===== src/rtl/memristor_crossbar_engine_if.sv =====
// Command/response bundle for the memristor crossbar engine.
// The command source drives through the master modport; the engine uses slave.
interface memristor_crossbar_engine_if #(
  parameter int ROWS = 8,
  parameter int COLS = 8
);
  localparam int RW = $clog2(ROWS);

  logic            cmd_valid;
  logic            cmd_ready;
  logic [2:0]      cmd_op;
  logic [RW-1:0]   cmd_dst;
  logic [RW-1:0]   cmd_src_a;
  logic [RW-1:0]   cmd_src_b;
  logic [COLS-1:0] cmd_mask;
  logic [COLS-1:0] cmd_data;
  logic            rsp_valid;
  logic [COLS-1:0] rsp_data;

  modport master (
    output cmd_valid, cmd_op, cmd_dst, cmd_src_a, cmd_src_b, cmd_mask, cmd_data,
    input  cmd_ready, rsp_valid, rsp_data
  );

  modport slave (
    input  cmd_valid, cmd_op, cmd_dst, cmd_src_a, cmd_src_b, cmd_mask, cmd_data,
    output cmd_ready, rsp_valid, rsp_data
  );
endinterface


===== src/rtl/memristor_crossbar_engine.sv =====
// Row-parallel stateful-logic crossbar: ROWS x COLS single-bit cells updated
// one destination row per step under a column mask. NOT and NAND are
// sequenced as CLEAR followed by one or two IMPLY steps.
module memristor_crossbar_engine #(
  parameter int ROWS = 8,
  parameter int COLS = 8
) (
  input  logic                     clock,
  input  logic                     reset_n,
  memristor_crossbar_engine_if.slave bus,
  output logic                     busy,
  output logic [ROWS*COLS-1:0]     q
);
  localparam int RW = $clog2(ROWS);

  typedef enum logic [2:0] {
    OP_NOP   = 3'd0,
    OP_CLEAR = 3'd1,
    OP_SET   = 3'd2,
    OP_WRITE = 3'd3,
    OP_IMPLY = 3'd4,
    OP_NAND  = 3'd5,
    OP_READ  = 3'd6,
    OP_NOT   = 3'd7
  } op_e;

  typedef enum logic [1:0] {
    IDLE = 2'd0,
    S2   = 2'd1,
    S3   = 2'd2
  } state_e;

  state_e          state, state_next;
  logic [ROWS*COLS-1:0] cells;

  op_e             op_q;
  logic [RW-1:0]   dst_q, a_q, b_q;
  logic [COLS-1:0] mask_q;

  op_e             cmd_op;
  logic            accept;

  logic            wr_en;
  logic [RW-1:0]   wr_row;
  logic [COLS-1:0] wr_val;
  logic [COLS-1:0] wr_mask;

  // Rows at or beyond ROWS (non-power-of-2 sizes) read as all-zero.
  function automatic logic [COLS-1:0] row_of(input logic [ROWS*COLS-1:0] arr,
                                             input logic [RW-1:0] idx);
    row_of = '0;
    for (int unsigned r = 0; r < ROWS; r++) begin
      if (RW'(r) == idx) row_of = arr[r*COLS +: COLS];
    end
  endfunction

  assign cmd_op        = op_e'(bus.cmd_op);
  assign bus.cmd_ready = (state == IDLE);
  assign accept        = bus.cmd_valid && bus.cmd_ready;
  assign busy          = (state != IDLE);
  assign q             = cells;

  // Next state and the single row write performed at this edge.
  always_comb begin
    state_next = state;
    wr_en      = 1'b0;
    wr_row     = bus.cmd_dst;
    wr_val     = '0;
    wr_mask    = bus.cmd_mask;
    case (state)
      IDLE: begin
        if (accept) begin
          case (cmd_op)
            OP_CLEAR: begin
              wr_en  = 1'b1;
              wr_val = '0;
            end
            OP_SET: begin
              wr_en  = 1'b1;
              wr_val = '1;
            end
            OP_WRITE: begin
              wr_en  = 1'b1;
              wr_val = bus.cmd_data;
            end
            OP_IMPLY: begin
              wr_en  = 1'b1;
              wr_val = ~row_of(cells, bus.cmd_src_a) | row_of(cells, bus.cmd_dst);
            end
            OP_NOT, OP_NAND: begin
              wr_en      = 1'b1;
              wr_val     = '0;
              state_next = S2;
            end
            default: ;
          endcase
        end
      end
      S2: begin
        wr_en      = 1'b1;
        wr_row     = dst_q;
        wr_mask    = mask_q;
        wr_val     = ~row_of(cells, a_q) | row_of(cells, dst_q);
        state_next = (op_q == OP_NAND) ? S3 : IDLE;
      end
      S3: begin
        wr_en      = 1'b1;
        wr_row     = dst_q;
        wr_mask    = mask_q;
        wr_val     = ~row_of(cells, b_q) | row_of(cells, dst_q);
        state_next = IDLE;
      end
      default: state_next = IDLE;
    endcase
  end

  // Sequencer state register.
  always_ff @(posedge clock or negedge reset_n) begin
    if (!reset_n) state <= IDLE;
    else          state <= state_next;
  end

  // Operands captured at accept for the later steps of NOT/NAND.
  always_ff @(posedge clock or negedge reset_n) begin
    if (!reset_n) begin
      op_q   <= OP_NOP;
      dst_q  <= '0;
      a_q    <= '0;
      b_q    <= '0;
      mask_q <= '0;
    end else if (accept) begin
      op_q   <= cmd_op;
      dst_q  <= bus.cmd_dst;
      a_q    <= bus.cmd_src_a;
      b_q    <= bus.cmd_src_b;
      mask_q <= bus.cmd_mask;
    end
  end

  // Crossbar array: masked parallel update of the addressed row only.
  always_ff @(posedge clock or negedge reset_n) begin
    if (!reset_n) begin
      cells <= '0;
    end else if (wr_en) begin
      for (int unsigned r = 0; r < ROWS; r++) begin
        if (RW'(r) == wr_row)
          cells[r*COLS +: COLS] <= (cells[r*COLS +: COLS] & ~wr_mask) | (wr_val & wr_mask);
      end
    end
  end

  // Registered READ response: one-cycle valid, data held until next READ.
  always_ff @(posedge clock or negedge reset_n) begin
    if (!reset_n) begin
      bus.rsp_valid <= 1'b0;
      bus.rsp_data  <= '0;
    end else begin
      bus.rsp_valid <= accept && (cmd_op == OP_READ);
      if (accept && (cmd_op == OP_READ))
        bus.rsp_data <= row_of(cells, bus.cmd_src_a);
    end
  end
endmodule


===== src/flat_wrapper.sv =====
// flat-port wrapper written by rule: the top's interface ports become plain ports
module memristor_crossbar_engine_flat 
#(
  parameter int ROWS = 8,
  parameter int COLS = 8
)
  (clock, reset_n, busy, q, bus_cmd_valid, bus_cmd_op, bus_cmd_dst, bus_cmd_src_a, bus_cmd_src_b, bus_cmd_mask, bus_cmd_data, bus_cmd_ready, bus_rsp_valid, bus_rsp_data);
  memristor_crossbar_engine_if #(.ROWS(ROWS), .COLS(COLS)) bus_i ();
  input  logic clock;
  input  logic reset_n;
  output logic busy;
  output logic [ROWS*COLS-1:0] q;
  input wire logic [$bits(bus_i.cmd_valid)-1:0] bus_cmd_valid;
  input wire logic [$bits(bus_i.cmd_op)-1:0] bus_cmd_op;
  input wire logic [$bits(bus_i.cmd_dst)-1:0] bus_cmd_dst;
  input wire logic [$bits(bus_i.cmd_src_a)-1:0] bus_cmd_src_a;
  input wire logic [$bits(bus_i.cmd_src_b)-1:0] bus_cmd_src_b;
  input wire logic [$bits(bus_i.cmd_mask)-1:0] bus_cmd_mask;
  input wire logic [$bits(bus_i.cmd_data)-1:0] bus_cmd_data;
  output wire logic [$bits(bus_i.cmd_ready)-1:0] bus_cmd_ready;
  output wire logic [$bits(bus_i.rsp_valid)-1:0] bus_rsp_valid;
  output wire logic [$bits(bus_i.rsp_data)-1:0] bus_rsp_data;
  assign bus_i.cmd_valid = bus_cmd_valid;
  assign bus_i.cmd_op = bus_cmd_op;
  assign bus_i.cmd_dst = bus_cmd_dst;
  assign bus_i.cmd_src_a = bus_cmd_src_a;
  assign bus_i.cmd_src_b = bus_cmd_src_b;
  assign bus_i.cmd_mask = bus_cmd_mask;
  assign bus_i.cmd_data = bus_cmd_data;
  assign bus_cmd_ready = bus_i.cmd_ready;
  assign bus_rsp_valid = bus_i.rsp_valid;
  assign bus_rsp_data = bus_i.rsp_data;
  memristor_crossbar_engine #(.ROWS(ROWS), .COLS(COLS)) u_core (.clock(clock), .reset_n(reset_n), .bus(bus_i), .busy(busy), .q(q));
endmodule

===== config.mk =====
export PLATFORM = asap7
export DESIGN_NAME = memristor_crossbar_engine_flat
export DESIGN_NICKNAME = d
export VERILOG_FILES = /design/src/rtl/memristor_crossbar_engine_if.sv /design/src/rtl/memristor_crossbar_engine.sv /design/src/flat_wrapper.sv
export SDC_FILE = /design/constraint.sdc
export NUM_CORES = 1
export LEC_CHECK = 0
export BUFFER_PORTS_ARGS = -buffer_cell BUFx2_ASAP7_75t_R
export CAP_MARGIN = 20
export CORE_ASPECT_RATIO = 0.5
export CORE_UTILIZATION = 45
export CORNER = TC
export CTS_CLUSTER_SIZE = 16
export DETAILED_ROUTE_END_ITERATION = 6
export MAX_ROUTING_LAYER = M5
export PLACE_DENSITY = 0.68
export SYNTH_ARGS = -nofsm -noshare
export SYNTH_HDL_FRONTEND = slang
export SYNTH_SLANG_ARGS = --single-unit

===== constraint.sdc =====
# times in ps, capacitances in fF
create_clock -name clock -period 440 [get_ports clock]
set_clock_uncertainty 15 [all_clocks]
set_input_delay 88 -clock clock [delete_from_list [all_inputs] [get_ports clock]]
set_output_delay 88 -clock clock [all_outputs]
set_load 5 [all_outputs]

# Word-level counts from Yosys, hierarchy flattened
# Cells that the tools add are included.
# op_classes
eq_ne	54
n_mux	62
bitwise	24
n_reduce_logical	22
# ops
op	count
2-to-1 mux 8 bit	52
bitwise OR 8 bit	11
bitwise AND 8 bit	9
== test 3 bit (first input constant)	24
one-hot mux 8 bit (3 select lines)	2
== test 2 x 3 -> 1 bit (first input constant)	12
NOT 8 bit	4
== test 1 x 3 -> 1 bit (first input constant)	6
logical NOT 3 bit	6
AND reduction 2 bit	9
== test 3 bit (second input constant)	5
== test 3 x 2 -> 1 bit (second input constant)	2
2-to-1 mux 2 bit	3
OR reduction 6 bit	1
inequality test 2 bit (second input constant)	2
one-hot mux 2 bit (2 select lines)	1
OR reduction 2 bit	2
== test 3 x 1 -> 1 bit (second input constant)	1
2-to-1 mux 3 bit	1
== test 2 x 1 -> 1 bit (second input constant)	1
== test 2 bit (second input constant)	1
logical AND 1 bit	2
logical NOT 2 bit	1
2-to-1 mux 1 bit	2
2 further kinds	2
# word_totals
ff_bits	95
inputBits	31
out_inout_bits	75
word_cells	178

# Logic depth before layout (Yosys ltp)
# Gate-level depths: netlist (run 1).
# depth
ltp_word	19
ltp_mapped	10
depth_no_buf	7

# Least setup slack after synthesis (run 1)
# Ideal clock, no wire load.
# synth_timing
path_kind	input to register
startpoint	input port bus_cmd_dst[2]
endpoint	register u_core.cells[56], in the netlist u_core.q[56]
setup_time_ps	25.7
t_arrival_ps	317.8
required_time_ps	399.3
slack_ps	81.5
path_stages	9
n_path_buf	3
path_cell_list	BUFx3 -> BUFx3 -> NAND2x1 -> AO21x1 -> OA211x2 -> OA211x2 -> OA211x2 -> BUFx4f -> AOI21x1
# synth_via
elab_chain_cells	18
elab_cells_between_ends	28
classes_between	8 x eq/ne; 15 x mux; 3 x bitwise; 2 x reduce/logical
# synth_lines
item	line	rtl
start, declared	flat_wrapper.sv:15	input wire logic [$bits(bus_i.cmd_dst)-1:0] bus_cmd_dst;
logical NOT 3 bit	memristor_crossbar_engine.sv:53	if (RW'(r) == idx) row_of = arr[r*COLS +: COLS];
2-to-1 mux 8 bit (8 in series)	memristor_crossbar_engine.sv:53	
2-to-1 mux 8 bit	memristor_crossbar_engine.sv:73	case (cmd_op)
2-to-1 mux 8 bit	memristor_crossbar_engine.sv:72	if (accept) begin
2-to-1 mux 8 bit	memristor_crossbar_engine.sv:70	case (state)
bitwise OR 8 bit	memristor_crossbar_engine.sv:88	wr_val = ~row_of(cells, bus.cmd_src_a) | row_of(cells, bus.cmd_dst);
one-hot mux 8 bit (3 select lines)	memristor_crossbar_engine.sv:73	
2-to-1 mux 8 bit	memristor_crossbar_engine.sv:72	
one-hot mux 8 bit (3 select lines)	memristor_crossbar_engine.sv:70	
bitwise AND 8 bit	memristor_crossbar_engine.sv:147	cells[r*COLS +: COLS] <= (cells[r*COLS +: COLS] & ~wr_mask) | (wr_val & wr_mask);
bitwise OR 8 bit	memristor_crossbar_engine.sv:147	
end signal, assigned by index	memristor_crossbar_engine.sv:147	
end, declared	memristor_crossbar_engine.sv:34	logic [ROWS*COLS-1:0] cells;
# Parallel ways exist; a longest one is shown, timed or not. The select of a mux whose other input is x is not followed.
# A chain may end at the register's enable or synchronous reset.

# Worst setup path after layout (run 1)
# layout_timing
startpoint	register u_core.a_q[1]
endpoint	register u_core.cells[50], in the netlist u_core.q[50]
# layout_via
elab_chain_cells	15
elab_cells_between_ends	22
classes_between	7 x eq/ne; 10 x mux; 4 x bitwise; 1 x reduce/logical
# layout_lines
item	line	rtl
start, declared	memristor_crossbar_engine.sv:37	logic [RW-1:0] dst_q, a_q, b_q;
start signal, assigned	memristor_crossbar_engine.sv:134	a_q <= bus.cmd_src_a;
logical NOT 3 bit	memristor_crossbar_engine.sv:53	
2-to-1 mux 8 bit (7 in series)	memristor_crossbar_engine.sv:53	
2-to-1 mux 8 bit (*)	memristor_crossbar_engine.sv:53	
2-to-1 mux 8 bit (*)	memristor_crossbar_engine.sv:70	
NOT 8 bit (*)	memristor_crossbar_engine.sv:103	wr_val = ~row_of(cells, a_q) | row_of(cells, dst_q);
bitwise OR 8 bit (*)	memristor_crossbar_engine.sv:103	
one-hot mux 8 bit (3 select lines) (*)	memristor_crossbar_engine.sv:70	
bitwise AND 8 bit (*)	memristor_crossbar_engine.sv:147	
bitwise OR 8 bit (*)	memristor_crossbar_engine.sv:147	
# Mark *: on every way between the ends. The rest lies on a longest branch, timed or not. The select of a mux whose other input is x is not followed.

==> impl_summary.txt, run 1 <==
----------------------------------------------------
[Power and ir drop]
  Leak ... 98.02 nW
  Worst IR Drop VDD ... 4.781 mV
  Overall power after layout ... 1.591 mW
  Power density cells ... 11570 nW/um^2

[Final layout]
  Final Net Count ... 1243
  Util after Layout ... 50.53%
  Proportion of layout cells with a drive suffix above 1 ... 30.84%
  Layout overhead on the synthesized area ... 10.76%
  ANT cells ... 0

[Clock network]
  Setup bufs post-CTS ... 0
  CTS max path bufs ... 2
  TritonCTS buffer count ... 9
  Clock Sink Count ... 95
  Clock network latency to the later pin of the worst-skew pair ... 59 ps
  Number of instances resized during post-cts repair ... 0
  H-tree lvl count ... 3
  Master cell of the clock root buffer ... BUFx8_ASAP7_75t_R
  Hold-fix buffer count after cts ... 0
  Clock edge transition at the registers on the reported setup and hold paths ... 18 ps
  TritonCTS clock tree ... built

[Floorplan]
  Height of the chip ... 13.74 um
  Site row count ... 43
  Die Outline Area ... 350.3 um^2
  Core region area ... 272.1 um^2
  Starting utilization of the core area ... 45.62%
  Number of top-level pins ... 106
  X dimension of the die ... 25.49 um

[Worst setup path]
  Critical path arrival ... 436 ps
  Critical path class ... reg -> reg
  Source of the worst register-to-register timing path ... u_core.a_q[1]
  Sequence of cells on the critical path ... BUFx3, NAND2x1, OA22x2, OA222x2, AND4x1, AOI211x1, AND4x1, AOI21x1
  Worst setup EP type ... flop
  WP buf/inv ... 1
  Largest stage delay on the critical path ... 98 ps
  Most frequent cell on the critical path ... AND4x1_ASAP7_75t_R
  Register-to-Register Setup Slack ... 29 ps
  Required time of the critical path ... 464 ps
  Top cell family by delay on the critical path ... simple AND/OR/NAND/NOR gates
  Cell type of the slowest stage on the worst timing path ... DFFASRHQNx1_ASAP7_75t_R
  CP Max Fanout ... 11
  Endpoint of the most critical register-to-register path ... u_core.q[50]
  Number of cells on the worst reg-to-reg path ... 8
  Cell depth of the worst setup path ... 8
  Critical Path Source ... u_core.a_q[1]
  Kind of start point of the critical path ... flop
  Crit path to ... u_core.q[50]

[GRT]
  Global-route wire length before repair ... 6025 um
  Global routing usage summed across all routing layers ... 18.47%
  Maximum number of pins on one net before global-route repair ... 47
  Remaining Overflow, GRT ... 0
  Number of global-route vias before repair ... 9913

[Synth]
  Largest family of logic cells by synthesized area ... compound AO/OA/AOI/OAI gates
  Share of the synthesized area in compound gates (AO/OA/AOI/OAI) ... 31.73%
  Xor/xnor share of the synthesized area ... 0.3994%
  Predominant post-synthesis flop cell ... DFFASRHQNx1_ASAP7_75t_R
  Number of distinct library cells after synthesis ... 43
  Seq cells post-synth ... 95
  Adder-cell area share of the yosys netlist ... 0%
  Netlist area before placement ... 124.1 um^2
  Simple-gate portion of the synthesized area ... 28.62%
  Number of warnings printed during yosys synthesis ... 1
  Synth Area per Inst ... 0.1198 um^2
  Async SR Flop Fraction ... 100.0%
  Seq/Total Area, Yosys ... 29.01%
  Synthesized instance count ... 1036

[Timing]
  Tightest hold margin ... 34.65 ps
  Minimum period implied by the final worst setup slack ... 411.4 ps
  Share of the clock period used by the worst path ... 93.51%
  Slew @ Worst Pin ... 210.2 ps
  Final Hold Vio Count ... 0
  Fmax ... 2431 MHz
  Sum Neg Setup Slack ... 0 ps
  Final Max Slew Viols ... 0
  Count of final setup violators ... 0
  Slew margin rel. ... 34.33%
  Setup repair after global routing missed its margin ... false

[Placed design]
  Final RePlAce weighted congestion ... 0.7965
  Placed wire-length estimate after detailed placement ... 3223 um
  Count of port buffers added during placement ... 105

[Route]
  Drt drc ... 0
  Mean number of vias per cell ... 8.904
  Count of antenna-violating nets left after detailed routing ... 0
  Routed length per instance ... 3.216 um
  Overall via count from detail_route ... 11590
  Overall routed net length ... 4187 um
  M3 WL post-DR ... 1829 um
  Routed length on M2 ... 1377 um
  Initial DRC Count ... 343
  M4 routed wirelength ... 847 um
  Drt pass-1 iters ... 4

[Min path]
  Path type of the worst min-delay path ... in -> async

[Run]
  Reported max-cap violation count ... 0

[Outcome]
  Result of the run ... complete, no violations

----------------------------------------------------
-- sequential cells by signal, summed over array words and instances (netlist names) --
name                  cells
u_core.state              2
u_core.bus.rsp_valid      1
u_core.a_q                3
u_core.mask_q             8
u_core.b_q                3
u_core.dst_q              3
u_core.q                 64
u_core.bus.rsp_data       8
u_core.op_q               3
-- cell usage in the layout, fill, tap and decap left out, types with 10 or more instances in the layout --
cell	n
INVx1_ASAP7_75t_R	104
BUFx2_ASAP7_75t_R	104
AO21x1_ASAP7_75t_R	96
DFFASRHQNx1_ASAP7_75t_R	95
TIEHIx1_ASAP7_75t_R	95
NAND2x1_ASAP7_75t_R	80
NOR2x1_ASAP7_75t_R	75
AOI21x1_ASAP7_75t_R	75
OR3x1_ASAP7_75t_R	69
OA211x2_ASAP7_75t_R	62
AND3x1_ASAP7_75t_R	57
OA21x2_ASAP7_75t_R	48
AND2x2_ASAP7_75t_R	42
BUFx3_ASAP7_75t_R	39
OR4x1_ASAP7_75t_R	21
OR2x2_ASAP7_75t_R	17
AND4x1_ASAP7_75t_R	15
OA22x2_ASAP7_75t_R	14
OAI21x1_ASAP7_75t_R	11
AO32x1_ASAP7_75t_R	10
BUFx8_ASAP7_75t_R	10
-- cell families after synthesis --
logic type | Yosys count
and+or+nand+nor | 392
xor gates and xnor gates | 3
DFF | 95
other | 1
AOI/OAI and AO/OA | 353
buffers and inverters | 192
-- cells in the mapped netlist, drive strengths merged, types with 11 or more instances --
cell | n | share of area [%]
OAI21 | 11 | 1.0
OA211 | 62 | 5.8
AND2 | 49 | 3.8
DFFASRHQN | 95 | 29
OR4 | 22 | 1.8
OR2 | 18 | 1.3
INV | 113 | 4.1
AND3 | 57 | 4.0
AND4 | 15 | 1.2
OA22 | 14 | 1.6
AO21 | 96 | 6.8
NOR2 | 75 | 5.3
BUF | 79 | 6.1
AOI21 | 75 | 7.0
OA21 | 48 | 3.9
NAND2 | 80 | 5.6
OR3 | 69 | 4.9
-- where the power goes --
group / internal [mW] / switching (mW)
sequential: 0.363 / 0.154
clock: 0.0913 / 0.0963
combinational: 0.356 / 0.530
-- through the flow --
stage                     setup WS, ps  std cells  area (um^2)
after floorplan                  81.52       1130        128.2
after global placement           21.20       1287        135.2
after detailed placement         16.70       1287        135.2
final                            28.57       1302        137.5
after CTS                        35.90       1302        137.5
after global routing             22.08       1302        137.5
-- worst min path at each step --
stage,slack (ps),to,cells after the start
after floorplan,40,u_core.op_q[2],1
after global placement,41,u_core.op_q[2],1
after detailed placement,43,u_core.op_q[2],1
after CTS,34,u_core.state[0],2
after global routing,30,u_core.mask_q[5],2
final,35,u_core.q[54],1
-- metal layers --
| metal | vias to the layer above | track usage (%) | share of wire [%] |
|---|---|---|---|
| M1 | 3897 | - | - |
| M2 | 6191 | 32.58 | 33 |
| M3 | 1319 | 25.86 | 44 |
| M4 | 186 | 8.430 | 20 |
| M5 | 0 | 3.050 | 3.2 |
| M6 | 0 | - | 0 |
| M7 | - | - | 0 |
-- cell type report --
class	instances	area (um^2)
Sequential cell	95	36.01
Inverter	113	5.088
Tap cell	86	2.508
Multi-Input combinational cell	748	75.39
Timing Repair Buffer	150	12.01
Tie cell	95	4.155
Clock inverter	4	0.3499
Fill cell	1535	134.6
Clock buffer	11	1.954
Power figures use the tool's default switching activity.
==> run 2, diff against run 1 <==
RECOVER_POWER = 50   (was default)
==> impl_summary.txt, run 2 (synthesis results as in run 1) <==
----------------------------------------------------
[Final layout]
  Flip-flop count of the largest register after layout ... 64 (unchanged)
  Total area of multi-input combinational cells ... 75.39 um^2 (unchanged)
  ANT cells ... 0 (unchanged)
  Layout overhead on the synthesized area ... 10.61%
  Non-Filler Instances ... 1302 (unchanged)
  Commonest non-fill, non-tap cells in the layout ... BUFx2_ASAP7_75t_R, INVx1_ASAP7_75t_R, AO21x1_ASAP7_75t_R, DFFASRHQNx1_ASAP7_75t_R, TIEHIx1_ASAP7_75t_R
  Proportion of layout cells with a drive suffix above 1 ... 30.76% (-0.082 points)
  Most frequent standard cell in the layout excluding fill and tap cells ... BUFx2_ASAP7_75t_R
  Util after Layout ... 50.46% (-0.070 points)
  Final Net Count ... 1243 (unchanged)
  Number of fill cells in the layout ... 1541 (+0.39%)
  Seq. cell area ... 36.01 um^2 (unchanged)
  Design area ... 137.3 um^2 (-0.14%)

[Clock network]
  TritonCTS clock tree ... built
  H-tree lvl count ... 3 (unchanged)
  Clock edge transition at the registers on the reported setup and hold paths ... 19 ps (about the same)
  Clock Sink Count ... 95 (unchanged)
  Setup bufs post-CTS ... 0 (unchanged)
  CTS max path bufs ... 2 (unchanged)
  Master cell of the clock root buffer ... BUFx8_ASAP7_75t_R
  Clock network latency to the later pin of the worst-skew pair ... 59 ps (about the same)
  TritonCTS buffer count ... 9 (unchanged)
  Hold-fix buffer count after cts ... 0 (unchanged)
  Number of instances resized during post-cts repair ... 0 (unchanged)

[Worst setup path]
  Most frequent cell on the critical path ... OA211x2_ASAP7_75t_R
  WP buf/inv ... 1 (unchanged)
  Top cell family by delay on the critical path ... compound AO/OA/AOI/OAI gates
  Cell type of the slowest stage on the worst timing path ... DFFASRHQNx1_ASAP7_75t_R
  Register-to-Register Setup Slack ... 29 ps (about the same)
  Endpoint of the most critical register-to-register path ... u_core.q[51]
  Critical Path Source ... u_core.b_q[1]
  Number of cells on the worst reg-to-reg path ... 7 (-1)
  Required time of the critical path ... 465 ps (about the same)
  Largest stage delay on the critical path ... 85 ps (-13 ps)
  Source of the worst register-to-register timing path ... u_core.b_q[1]
  Kind of start point of the critical path ... flop
  Sequence of cells on the critical path ... INVx1, OA211x2, OA21x2, OR5x1, AND4x1, OA211x2, AOI21x1
  CP Max Fanout ... 12 (+1)
  Critical path class ... reg -> reg
  Critical path arrival ... 436 ps (about the same)
  Worst setup EP type ... flop

[Power and ir drop]
  Worst IR Drop VDD ... 4.779 mV (about the same)
  Power share of the clock group ... 11.8% (about the same)
  Logic gate share of total power ... 55.7% (about the same)
  Sequential Power Share ... 32.5% (about the same)
  Leak ... 97.60 nW (-0.43%)
  Net switching fraction of the power ... 49.06% (about the same)
  Power density cells ... 11570 nW/um^2 (about the same)
  Overall power after layout ... 1.589 mW (-0.14%)
  Switching component of the power ... 0.7795 mW (-0.14%)
  Internal power of the cells ... 0.8092 mW (-0.13%)

[Min path]
  Min-Delay Startpoint ... bus_cmd_mask[5]
  Path type of the worst min-delay path ... in -> reg
  Hold endpoint ... u_core.mask_q[5]
  WHS Path Cells ... 2

[Placed design]
  Count of port buffers added during placement ... 105 (unchanged)
  Final RePlAce weighted congestion ... 0.7965 (unchanged)
  Inst Count DP ... 1287 (unchanged)
  Placed wire-length estimate after detailed placement ... 3223 um (unchanged)
  Dpl ws ... 16.70 ps (unchanged)
  Placed standard-cell area ... 135.2 um^2 (unchanged)

[GRT]
  Maximum number of pins on one net before global-route repair ... 47 (unchanged)
  Number of global-route vias before repair ... 9913 (unchanged)
  Global routing usage summed across all routing layers ... 18.47% (unchanged)
  Global-route wire length before repair ... 6025 um (unchanged)
  Remaining Overflow, GRT ... 0 (unchanged)

[Route]
  M4 routed wirelength ... 905 um (+6.8%)
  Overall routed net length ... 4202 um (+0.36%)
  Routed length per instance ... 3.227 um (+0.36%)
  Count of antenna-violating nets left after detailed routing ... 0 (unchanged)
  M3 WL post-DR ... 1819 um (-0.55%)
  Overall via count from detail_route ... 11460 (-1.1%)
  Initial DRC Count ... 380 (+11%)
  Routed length on M2 ... 1321 um (-4.1%)
  Drt drc ... 0 (unchanged)
  Drt pass-1 iters ... 6 (+2)
  Mean number of vias per cell ... 8.802 (-1.1%)

[Timing]
  Minimum period implied by the final worst setup slack ... 411.3 ps (-0.1664 ps)
  Slew @ Worst Pin ... 256.2 ps (+46.07 ps)
  Fmax ... 2432 MHz (about the same)
  Share of the clock period used by the worst path ... 93.47% (about the same)
  Final Hold Vio Count ... 0 (unchanged)
  Final Max Slew Viols ... 0 (unchanged)
  Setup repair after global routing missed its margin ... false
  Slew margin rel. ... 19.93% (-14 points)
  Count of final setup violators ... 0 (unchanged)
  Sum Neg Setup Slack ... 0 ps (unchanged)
  Final Worst Setup Slack ... 28.74 ps (+0.1664 ps)
  Tightest hold margin ... 34.90 ps (+0.2507 ps)

[Floorplan]
  Die Outline Area ... 350.3 um^2 (unchanged)
  X dimension of the die ... 25.49 um (unchanged)
  Core region area ... 272.1 um^2 (unchanged)
  Height of the chip ... 13.74 um (unchanged)
  Number of top-level pins ... 106 (unchanged)
  Starting utilization of the core area ... 45.62% (unchanged)
  Site row count ... 43 (unchanged)

[Outcome]
  Result of the run ... complete, no violations

[Run]
  Reported max-cap violation count ... 0 (unchanged)

----------------------------------------------------
run 2: changes by cell type in the layout (fill, tap and decap cells not counted):
cell,previous run,this run
BUFx6f_ASAP7_75t_R,7,6
BUFx3_ASAP7_75t_R,39,32
INVx1_ASAP7_75t_R,104,105
INVx2_ASAP7_75t_R,8,7
BUFx2_ASAP7_75t_R,104,112
run 2: worst max path at each step:
stage,cells after the start,to
2_1_floorplan,9,u_core.q[56]
3_3_place_gp,8,u_core.q[62]
3_5_place_dp,8,u_core.q[33]
4_1_cts,8,u_core.q[50]
5_1_grt,8,u_core.q[50]
6_report,7,u_core.q[51]
run 2: layout make-up:
class | instances | share of cell area, %
inverters | 113 | 3.696
clock inverters | 4 | 0.2549
tie cells | 95 | 3.027
repair buffers | 150 | 8.624
well taps | 86 | 1.827
flip-flops and latches | 95 | 26.23
clock buffers | 11 | 1.423
multi-input cells | 748 | 54.92
run 2: worst register-to-register path: stages, from the launching register on:
cell                     delay [ps]
DFFASRHQNx1_ASAP7_75t_R          85
INVx1_ASAP7_75t_R                61
OA211x2_ASAP7_75t_R              64
OA21x2_ASAP7_75t_R               24
OR5x1_ASAP7_75t_R                49
AND4x1_ASAP7_75t_R               20
OA211x2_ASAP7_75t_R              54
AOI21x1_ASAP7_75t_R              20
run 2: routing by layer:
layer  track usage (%)  part of all wire (%)  up-vias
M4               8.430                    22      224
M1                   -                     -     3897
M5               3.050                   3.7        0
M2               32.58                    31     6011
M3               25.86                    43     1328
M7                   -                     0        -
M6                   -                     0        0
run 2: power by group through the flow:
stage / registers, mW / clock network, mW / logic [mW]
after floorplan: 0.467 / 0 / 0.708
after global placement: 0.515 / 0 / 0.868
after detailed placement: 0.515 / 0 / 0.874
after CTS: 0.509 / 0.188 / 0.877
after global routing: 0.519 / 0.196 / 0.912
final: 0.516 / 0.188 / 0.885
